===== config.mk =====
export PLATFORM = ihp-sg13g2
export DESIGN_NAME = code_conv_arbiter
export DESIGN_NICKNAME = d
export VERILOG_FILES = /design/src/rtl/code_conv_arbiter_pkg.sv /design/src/rtl/code_conv_arbiter_convert.sv /design/src/rtl/code_conv_arbiter.sv
export SDC_FILE = /design/constraint.sdc
export NUM_CORES = 1
export LEC_CHECK = 0
export BUFFER_PORTS_ARGS = -buffer_cell sg13g2_buf_2
export CORE_UTILIZATION = 40
export DETAILED_ROUTE_END_ITERATION = 10
export SLEW_MARGIN = 25
export SYNTH_ARGS = -nofsm -noshare
export SYNTH_HDL_FRONTEND = slang
export SYNTH_SLANG_ARGS = --single-unit
export TNS_END_PERCENT = 20

===== constraint.sdc =====
create_clock -name clk -period 1.6 [get_ports clk]
set_input_delay 0.32 -clock clk [delete_from_list [all_inputs] [get_ports clk]]
set_output_delay 0.32 -clock clk [all_outputs]
set_load 0.01 [all_outputs]

===== src/rtl/code_conv_arbiter_pkg.sv =====
// code_conv_arbiter_pkg
// Shared definitions for the binary/gray converter arbiter slice:
//   - conversion mode encodings carried on reqN_mode / rsp_mode
//   - default code and grant-counter widths
//   - requester identifier enum used by the round-robin pointer
package code_conv_arbiter_pkg;

  localparam int DEFAULT_DATA_W = 4;
  localparam int DEFAULT_CNT_W  = 8;

  localparam logic CONV_BIN2GRAY = 1'b0;
  localparam logic CONV_GRAY2BIN = 1'b1;

  typedef enum logic {
    REQ0 = 1'b0,
    REQ1 = 1'b1
  } req_id_e;

endpackage


===== src/rtl/code_conv_arbiter_convert.sv =====
// code_convert
// Purely combinational binary<->gray converter shared by both requesters.
// Ports:
//   din  [DATA_W-1:0]  input code
//   mode               CONV_BIN2GRAY or CONV_GRAY2BIN
//   dout [DATA_W-1:0]  converted code, same width as din
module code_convert
  import code_conv_arbiter_pkg::*;
#(
  parameter int DATA_W = DEFAULT_DATA_W
) (
  input  logic [DATA_W-1:0] din,
  input  logic              mode,
  output logic [DATA_W-1:0] dout
);

  logic [DATA_W-1:0] gray;
  logic [DATA_W-1:0] bin;

  assign gray = din ^ (din >> 1);

  // Gray->binary: each binary bit is the XOR of all gray bits at or above it,
  // so a reduction XOR of the shifted input avoids a bit-serial chain.
  always_comb begin
    bin = '0;
    for (int i = 0; i < DATA_W; i++) begin
      bin[i] = ^(din >> i);
    end
  end

  always_comb begin
    dout = gray;
    case (mode)
      CONV_BIN2GRAY: dout = gray;
      CONV_GRAY2BIN: dout = bin;
      default:       dout = gray;
    endcase
  end

endmodule


===== src/rtl/code_conv_arbiter.sv =====
// code_conv_arbiter
// Two requesters share one code converter through valid/ready handshakes.
// Round-robin arbitration, one registered response port tagged with the
// requester id, and per-requester saturating grant counters for debug.
// Ports:
//   clk, rst_n                 clock, async active-low reset
//   reqN_valid/ready/data/mode requester N handshake, code and direction
//   rsp_valid/ready            response handshake
//   rsp_data/id/mode           converted code, owning requester, direction
//   cnt_clr                    synchronous clear of both grant counters
//   grant_cnt0/1               saturating accepted-transaction counters
module code_conv_arbiter
  import code_conv_arbiter_pkg::*;
#(
  parameter int DATA_W = DEFAULT_DATA_W,
  parameter int CNT_W  = DEFAULT_CNT_W
) (
  input  logic              clk,
  input  logic              rst_n,
  input  logic              req0_valid,
  output logic              req0_ready,
  input  logic [DATA_W-1:0] req0_data,
  input  logic              req0_mode,
  input  logic              req1_valid,
  output logic              req1_ready,
  input  logic [DATA_W-1:0] req1_data,
  input  logic              req1_mode,
  output logic              rsp_valid,
  input  logic              rsp_ready,
  output logic [DATA_W-1:0] rsp_data,
  output logic              rsp_id,
  output logic              rsp_mode,
  input  logic              cnt_clr,
  output logic [CNT_W-1:0]  grant_cnt0,
  output logic [CNT_W-1:0]  grant_cnt1
);

  localparam logic [CNT_W-1:0] CNT_MAX = '1;

  req_id_e           last_grant;
  req_id_e           grant_id;
  logic              grant_valid;
  logic              can_load;
  logic              accept;
  logic [DATA_W-1:0] sel_data;
  logic              sel_mode;
  logic [DATA_W-1:0] conv_data;

  assign can_load = !rsp_valid || rsp_ready;

  // Round-robin grant: a lone requester always wins; on contention the one
  // that did not win last time goes next.
  always_comb begin
    grant_valid = 1'b0;
    grant_id    = REQ0;
    if (req0_valid && req1_valid) begin
      grant_valid = 1'b1;
      grant_id    = (last_grant == REQ0) ? REQ1 : REQ0;
    end else if (req0_valid) begin
      grant_valid = 1'b1;
      grant_id    = REQ0;
    end else if (req1_valid) begin
      grant_valid = 1'b1;
      grant_id    = REQ1;
    end
  end

  assign req0_ready = can_load && grant_valid && (grant_id == REQ0);
  assign req1_ready = can_load && grant_valid && (grant_id == REQ1);
  assign accept     = req0_ready || req1_ready;

  assign sel_data = (grant_id == REQ1) ? req1_data : req0_data;
  assign sel_mode = (grant_id == REQ1) ? req1_mode : req0_mode;

  code_convert #(
    .DATA_W(DATA_W)
  ) u_convert (
    .din (sel_data),
    .mode(sel_mode),
    .dout(conv_data)
  );

  // Response register: reloads on accept (including the drain+accept cycle),
  // drops valid on a drain with nothing new, otherwise holds.
  always_ff @(posedge clk or negedge rst_n) begin
    if (!rst_n) begin
      rsp_valid <= 1'b0;
      rsp_data  <= '0;
      rsp_id    <= 1'b0;
      rsp_mode  <= 1'b0;
    end else if (accept) begin
      rsp_valid <= 1'b1;
      rsp_data  <= conv_data;
      rsp_id    <= grant_id;
      rsp_mode  <= sel_mode;
    end else if (rsp_valid && rsp_ready) begin
      rsp_valid <= 1'b0;
    end
  end

  // Priority pointer only moves on an accept. Resetting it to REQ1 makes
  // requester 0 win the first contention.
  always_ff @(posedge clk or negedge rst_n) begin
    if (!rst_n) begin
      last_grant <= REQ1;
    end else if (accept) begin
      last_grant <= grant_id;
    end
  end

  // Saturating grant counters; clear wins over a same-cycle increment.
  always_ff @(posedge clk or negedge rst_n) begin
    if (!rst_n) begin
      grant_cnt0 <= '0;
      grant_cnt1 <= '0;
    end else if (cnt_clr) begin
      grant_cnt0 <= '0;
      grant_cnt1 <= '0;
    end else begin
      if (req0_ready && grant_cnt0 != CNT_MAX) grant_cnt0 <= grant_cnt0 + 1'b1;
      if (req1_ready && grant_cnt1 != CNT_MAX) grant_cnt1 <= grant_cnt1 + 1'b1;
    end
  end

endmodule


==> results of run 1 <==
-- registers in the layout, summed over array words and instances, names as in the netlist --
register    count
rsp_mode        1
grant_cnt1      8
rsp_data        4
last_grant      1
rsp_id          1
grant_cnt0      8
rsp_valid       1
-- final cells by class --
type / instances / area [µm²] / share of cell area [%]
flip-flops and latches: 24 / 1180 / 42.4
repair buffers: 46 / 406 / 14.7
clock buffers: 5 / 72.6 / 2.62
inverters: 10 / 59.9 / 2.16
multi-input cells: 99 / 1060 / 38.2
-- logic make-up after synthesis --
logic type / Yosys count / share of synthesized area (%)
XOR/XNOR: 21 / 13.2
multiplexers: 7 / 5.48
AND/OR/NAND/NOR: 61 / 22.9
buffers and inverters: 12 / 3.52
AO/OA/AOI/OAI: 10 / 4.15
flip-flops: 24 / 50.7
-- worst max-delay path, stage by stage --
cell and delay (ns):
buf_2 0.06, nand2b_2 0.09, nand3_1 0.29, inv_1 0.08, buf_2 0.10
-- synth_stat cells, types with 2 or more instances --
cell type | n | share of area [%]
dfrbpq_1 | 24 | 51
nor2_1 | 20 | 6.3
xnor2_1 | 13 | 8.1
nand2_1 | 11 | 3.4
inv_1 | 9 | 2.1
xor2_1 | 8 | 5.0
a21oi_1 | 7 | 2.7
mux2_1 | 7 | 5.5
nand3_1 | 7 | 2.7
nor3_1 | 7 | 2.7
nand4_1 | 6 | 2.8
and3_1 | 2 | 1.1
nor4_1 | 2 | 0.94
o21ai_1 | 2 | 0.78
-- placed cells by master, fill, tap and decap left out, drive strengths merged --
cell | Yosys | final
a221oi | 1 | 1
xor2 | 8 | 8
nand2b | 2 | 2
inv | 10 | 10
nor3 | 7 | 7
buf | 2 | 51
and2 | 1 | 1
and4 | 1 | 1
mux2 | 7 | 7
nor4 | 2 | 2
or2 | 1 | 1
and3 | 2 | 2
a21oi | 7 | 7
xnor2 | 13 | 13
nand3 | 7 | 7
dfrbpq | 24 | 24
nand4 | 6 | 6
o21ai | 2 | 2
nor2 | 21 | 21
nand2 | 11 | 11
-- path summary, 6_finish.rpt --
kind / to / cells past startpoint / startpoint / slack [ns]
min in group asynchronous: grant_cnt0[3]$_DFFE_PN0P_ / 1 / rst_n / 0.37
worst max-delay path: req0_ready / 5 / rsp_ready / 0.34
worst min register to register: grant_cnt1[7]$_DFFE_PN0P_ / 2 / grant_cnt1[7]$_DFFE_PN0P_ / 0.30
worst max register to register: grant_cnt0[6]$_DFFE_PN0P_ / 5 / rsp_valid$_DFFE_PN0P_ / 0.41
max in group asynchronous: rsp_data[2]$_DFFE_PN0P_ / 2 / rst_n / 0.94
worst min-delay path: grant_cnt0[7]$_DFFE_PN0P_ / 2 / cnt_clr / 0.25
-- metrics by stage --
step           setup WS (ns)  power, µW  cell area (µm²)  util [%]  cells
3_5_place_dp           0.181       1030             2700      49.6    179
3_3_place_gp           0.301       1030             2700      49.6    179
4_1_cts                0.341       1270             2770      50.9    184
2_1_floorplan          0.536        960             2320         -    135
5_1_grt                0.275       1310             2770      50.9    184
6_report               0.341       1260             2770      50.9    184
-- report_power, final --
| part | switching (µW) | internal (µW) | total [µW] |
|---|---|---|---|
| Combinational | 73.8 | 75.0 | 149 |
| Clock | 121 | 115 | 236 |
| Sequential | 17.3 | 855 | 872 |
-- metal layers --
layer,vias to the layer above,part of all wire (%),track usage [%]
Metal1,576,-,-
Metal2,428,56,13.0
Metal3,11,43,7.98
Metal4,0,0.96,0
Metal5,-,0,0
==> results.ini, run 1 <==
[run_status]
status=completed

[route]
via_per_inst=5.52
first_pass_iters=4
wl_um=4290
antenna_left=0
drtIter0Drc=55
wire_per_inst_um=23.3
wl_metal4_um=41
drc=0
drt-metal2-wl_um=2420
wl_metal3_um=1830
vias=1015

[critical_path]
crit_arrival_ns=0.94
cp-start-kind=input port
cp_max_fo=7
end_kind=primary output
critPathKind=input port to primary output
required_ns=1.28

[timing]
setup_viol=0
hold_viol=0
tns_ns=0
tightest_slew_ns=0.323
finClkSkew_ns=0.00180
rsz0062_at_grt=no
drv_fanout=0
drv_slew=0
relSlewSlack_pct=87.1
fin_crit_sh_pct=78.7
hold_ws_ns=0.250
fin_crit_ns=1.26
fmax_mhz=794

[clocking]
cts_setup_buffers=0
clockBufferDepth=2
cts-root-buf=buf_4
clkSlewWorstSetupHoldPaths_ns=0.04
cts.htree.levels=2
post_cts_resize_count=0
clk-insertion-delay-late_ns=0.19
cts_hold_buffers=0
clock_sinks=24
cts_tree=built
cts_buffers=5

[global_routing]
grt_usage_pct=5.10
grt_pass1_vias=1088
antenna_found_initial=0
grt_pass1_wl_um=6980
overflow=0
grt_max_degree=9

[final_layout]
area.growth.synth_to_final_pct=19.7
finalNetCount=202
drive_gt1_share_pct=26.1
fillCellCount=315
diodes=0

[synthesis]
synth_area_um2=2320
ys_seq_elements=24
syn_nets=151
seq_area_frac_synth_pct=50.7
yosys_most_used_dff=dfrbpq_1
synthCells=135
synth.distinct_cells=24
syn_area_per_cell_um2=17.2
synth_warnings=1

[die]
fp.dieW_um=111
dieArea_um2=12300
num_rows=19
initial_core_util_pct=42.5
die_h_um=111
io_pins=41
nWellTaps=0
coreArea_um2=5450

[placement]
gp_congestion=0.523
portBuffers=40
dpl.hpwl_um=3530

[pwr]
irDropWorstVdd_uv=2960
power.leakage_uw=0.181
power_density_nw_per_um2=453

[run]
drv_cap=0

[min_path]
hp-class=input port to flop

Note: power is estimated with default switching activity, not from simulation.
==> run 2, diff against run 1 <==
==> constraint.sdc (replaced) <==
create_clock -name clk -period 1.3 [get_ports clk]
set_input_delay 0.26 -clock clk [delete_from_list [all_inputs] [get_ports clk]]
set_output_delay 0.26 -clock clk [all_outputs]
set_load 0.01 [all_outputs]
==> results.ini, run 2 (synthesis gave the netlist of run 1 again) <==
[run_status]
status=completed

[clocking]
cts-root-buf=buf_4
clkSlewWorstSetupHoldPaths_ns=0.04
cts_tree=built
clk-insertion-delay-late_ns=0.19
cts_hold_buffers=0
clock_sinks=24
cts_buffers=5
cts.htree.levels=2
cts_setup_buffers=0
post_cts_resize_count=0
clockBufferDepth=2

[pwr]
power_density_nw_per_um2=555
power.leakage_uw=0.177
irDropWorstVdd_uv=5750

[timing]
finClkSkew_ns=0.00321
hold_viol=0
fmax_mhz=867
setup_viol=0
fin_crit_sh_pct=88.7
worst_slack_ns=0.147
relSlewSlack_pct=90.1
drv_fanout=0
drv_slew=0
tightest_slew_ns=0.248
fin_crit_ns=1.15
rsz0062_at_grt=no
tns_ns=0

[die]
die_h_um=111
nWellTaps=0
dieArea_um2=12300
initial_core_util_pct=42.5
coreArea_um2=5450
fp.dieW_um=111
num_rows=19
io_pins=41

[final_layout]
diodes=0
final_common_cell=buf_2
reg_top3=grant_cnt0 x8, grant_cnt1 x8, rsp_data x4
finalNetCount=203
area.growth.synth_to_final_pct=20.1
layout_common_cells=41 x buf_2, 24 x dfrbpq_1, 20 x nor2_1, 13 x xnor2_1, 11 x nand2_1
drive_gt1_share_pct=26.5

[global_routing]
grt_usage_pct=5.07
grt_pass1_vias=1052
grt_max_degree=9
metal3_usage_pct=7.45
overflow=0
busiest_layer=Metal2
grt_use_metal2_pct=13.6
antenna_found_initial=0
grt_use_metal4_pct=0
grt_pass1_wl_um=6860

[critical_path]
cp_max_fo=4
critPathKind=flop to primary output
r2r-start=rsp_valid$_DFFE_PN0P_
crit_arrival_ns=0.89
ff2ff_path_depth=5
end_kind=primary output
rrSetupSlack_ns=0.24
required_ns=1.04
rr_endpoint=grant_cnt0[6]$_DFFE_PN0P_
cp-start-kind=flop

[min_path]
worstHoldStart=cnt_clr
hp-class=input port to flop
whs_path_depth=2
whs_endpoint=grant_cnt0[1]$_DFFE_PN0P_

[placement]
gp_congestion=0.524
portBuffers=40
dpl.hpwl_um=3480
post-place-ws_ns=0.0843

[route]
wl_um=4230
first_pass_iters=4
vias=1039
drtIter0Drc=55
drc=0
antenna_left=0
wire_per_inst_um=22.8
via_per_inst=5.62

[run]
drv_cap=0

==> run 2: worst max-delay path: stages, from the launching register on <==
cell and delay [ns]:
dfrbpq_1 0.20, nand2b_2 0.05, nand3_1 0.19, buf_2 0.15, inv_1 0.04, buf_2 0.08
==> run 2: worst max path at each step <==
stage,startpoint,to,slack [ns],depth (start not counted)
finish,rsp_valid$_DFFE_PN0P_,req0_ready,0.15,5
global route,rsp_valid$_DFFE_PN0P_,req0_ready,0.04,5
CTS,rsp_valid$_DFFE_PN0P_,req0_ready,0.13,5
detailed placement,rsp_ready,grant_cnt0[6]$_DFFE_PN0P_,0.08,6
global placement,rsp_ready,grant_cnt1[6]$_DFFE_PN0P_,0.15,6
floorplan,rsp_ready,grant_cnt1[6]$_DFFE_PN0P_,0.30,5
==> run 2: power by group <==
group          switching [µW]  internal [µW]
Combinational            90.5           93.4
Clock                     147            142
Sequential               20.7           1050
Total                     258           1290
==> run 2: layer usage <==
layer / vias up / routed length [µm]
Metal5: - / 0
Metal4: 0 / 50
Metal3: 6 / 1790
Metal2: 456 / 2390
Metal1: 577 / -
==> run 2: cell type report <==
cell class                 count  area [µm²]
multi-input combinational     99        1060
sequential                    24        1180
clock buffer                   5        72.6
timing repair buffer          47         415
inverter                      10        59.9
fill                         332        2660
==> run 2: stage by stage <==
step | instances | area, µm² | power, µW | utilization, % | hold WS [ns]
6_report | 185 | 2780 | 1550 | 51.1 | 0.250
5_1_grt | 185 | 2780 | 1610 | 51.1 | 0.245
4_1_cts | 185 | 2780 | 1560 | 51.1 | 0.242
3_5_place_dp | 180 | 2710 | 1270 | 49.8 | 0.294
3_3_place_gp | 180 | 2710 | 1270 | 49.8 | 0.298
2_1_floorplan | 135 | 2320 | 1180 | - | 0.285
==> run 3, diff against run 2 <==
--- a/config.mk
+++ b/config.mk
@@ -6,6 +6,7 @@
 export NUM_CORES = 1
 export LEC_CHECK = 0
 export BUFFER_PORTS_ARGS = -buffer_cell sg13g2_buf_2
+export CORE_MARGIN = 24
 export CORE_UTILIZATION = 40
 export DETAILED_ROUTE_END_ITERATION = 10
 export SLEW_MARGIN = 25
==> results.ini, run 3 (synthesis gave the netlist of run 1 again) <==
[die]
coreArea_um2=5450
num_rows=19
die_h_um=124
io_pins=41
dieArea_um2=15400
nWellTaps=0
initial_core_util_pct=42.5
fp.dieW_um=124

[critical_path]
crit_buf_inv=3
critPathKind=flop to primary output
crit_family=simple AND/OR/NAND/NOR gates
critical_path.slowest_cell=dfrbpq_1
rrSetupSlack_ns=0.25
cpPeakStageDelay_ns=0.21
crit_cells=5
cp-start-kind=flop
worstPathCellList=nand2b_2, nand3_1, buf_1, inv_1, buf_2
ff2ff_path_depth=5
crit_end=req0_ready
cp_max_fo=5
end_kind=primary output
crit_arrival_ns=0.90
rr_endpoint=grant_cnt0[6]$_DFFE_PN0P_
required_ns=1.04
r2r-start=rsp_valid$_DFFE_PN0P_
critPathLaunch=rsp_valid$_DFFE_PN0P_

[timing]
fin_crit_ns=1.16
tns_ns=0
drv_slew=0
rsz0062_at_grt=no
finClkSkew_ns=0.00272
hold_viol=0
setup_viol=0
hold_ws_ns=0.217
drv_fanout=0
tightest_slew_ns=0.376
relSlewSlack_pct=85.0
fin_crit_sh_pct=89.2
fmax_mhz=862

[clocking]
clockBufferDepth=2
cts-root-buf=buf_4
clock_sinks=24
clkSlewWorstSetupHoldPaths_ns=0.04
cts_setup_buffers=0
cts_buffers=5
clk-insertion-delay-late_ns=0.20
post_cts_resize_count=0
cts_hold_buffers=0
cts.htree.levels=2
cts_tree=built

[pwr]
power_frac_clock_pct=19.2
swShare_pct=17.5
p_switching_uw=273
irDropWorstVdd_uv=4080
power_density_nw_per_um2=560
intPower_uw=1290
pwr-share-seq_pct=68.7
power.leakage_uw=0.177
power_frac_comb_pct=12.1

[route]
via_per_inst=5.72
first_pass_iters=4
wl_um=4780
drtIter0Drc=77
vias=1063
wire_per_inst_um=25.7
antenna_left=0
drc=0

[placement]
portBuffers=40
dpl.hpwl_um=3880
gp_congestion=0.531

[min_path]
hp-class=input port to flop

[final_layout]
fillCellCount=325
drive_gt1_share_pct=25.8
layout_common_cells=40 x buf_2, 24 x dfrbpq_1, 20 x nor2_1, 13 x xnor2_1, 11 x nand2_1
reg_top3=grant_cnt0 x8, grant_cnt1 x8, rsp_data x4
diodes=0
final_common_cell=buf_2
area.growth.synth_to_final_pct=20.4
finalNetCount=204

[global_routing]
grt_pass1_wl_um=7300
antenna_found_initial=0
overflow=0
grt_usage_pct=4.35
grt_max_degree=9
grt_pass1_vias=1129

[run]
drv_cap=0

[run_status]
status=completed

[run 3: area by class of cell]
class | count | area, µm² | share of cell area [%]
Inverter | 10 | 59.9 | 2.15
Sequential cell | 24 | 1180 | 42.2
Multi-Input combinational cell | 99 | 1060 | 38.0
Timing Repair Buffer | 48 | 421 | 15.1
Clock buffer | 5 | 72.6 | 2.60
[run 3: worst register-to-register path: cells and delay by family, from the launching register on]
kind	cells	stage delay, ns
AOI/OAI and AO/OA	1	0.15
DFF	1	0.21
and+or+nand+nor	4	0.56
[run 3: layer usage]
metal	share of wire (%)	up-vias	wire length [µm]	global-route usage, %
Metal1	-	576	-	-
Metal2	54	477	2570	11.1
Metal3	46	10	2180	6.79
Metal4	0.59	0	28	0
Metal5	0	-	0	0
[run 3: worst min path at each step]
stage / cells past startpoint / start / to / slack [ns]
final: 2 / cnt_clr / grant_cnt0[7]$_DFFE_PN0P_ / 0.22
after CTS: 2 / cnt_clr / grant_cnt0[7]$_DFFE_PN0P_ / 0.21
after global placement: 2 / grant_cnt1[7]$_DFFE_PN0P_ / grant_cnt1[7]$_DFFE_PN0P_ / 0.29
after global routing: 2 / cnt_clr / grant_cnt0[7]$_DFFE_PN0P_ / 0.20
after floorplan: 2 / last_grant$_DFFE_PN1P_ / last_grant$_DFFE_PN1P_ / 0.29
after detailed placement: 2 / grant_cnt1[7]$_DFFE_PN0P_ / grant_cnt1[7]$_DFFE_PN0P_ / 0.29
[run 3: power by group through the flow]
stage	logic, µW	clock network (µW)	registers (µW)
2_1_floorplan	90.7	0	1090
3_3_place_gp	187	0	1080
3_5_place_dp	193	0	1080
4_1_cts	193	307	1070
5_1_grt	210	334	1080
6_report	188	299	1070
[run 3: metrics by stage]
stage | setup slack (ns) | std cells | area (µm²) | power [µW] | utilization, %
4_1_cts | 0.127 | 186 | 2790 | 1570 | 51.2
3_3_place_gp | 0.147 | 181 | 2720 | 1270 | 49.9
3_5_place_dp | 0.110 | 181 | 2720 | 1280 | 49.9
2_1_floorplan | 0.296 | 135 | 2320 | 1180 | -
6_report | 0.140 | 186 | 2790 | 1560 | 51.2
5_1_grt | 0.0383 | 186 | 2790 | 1620 | 51.2
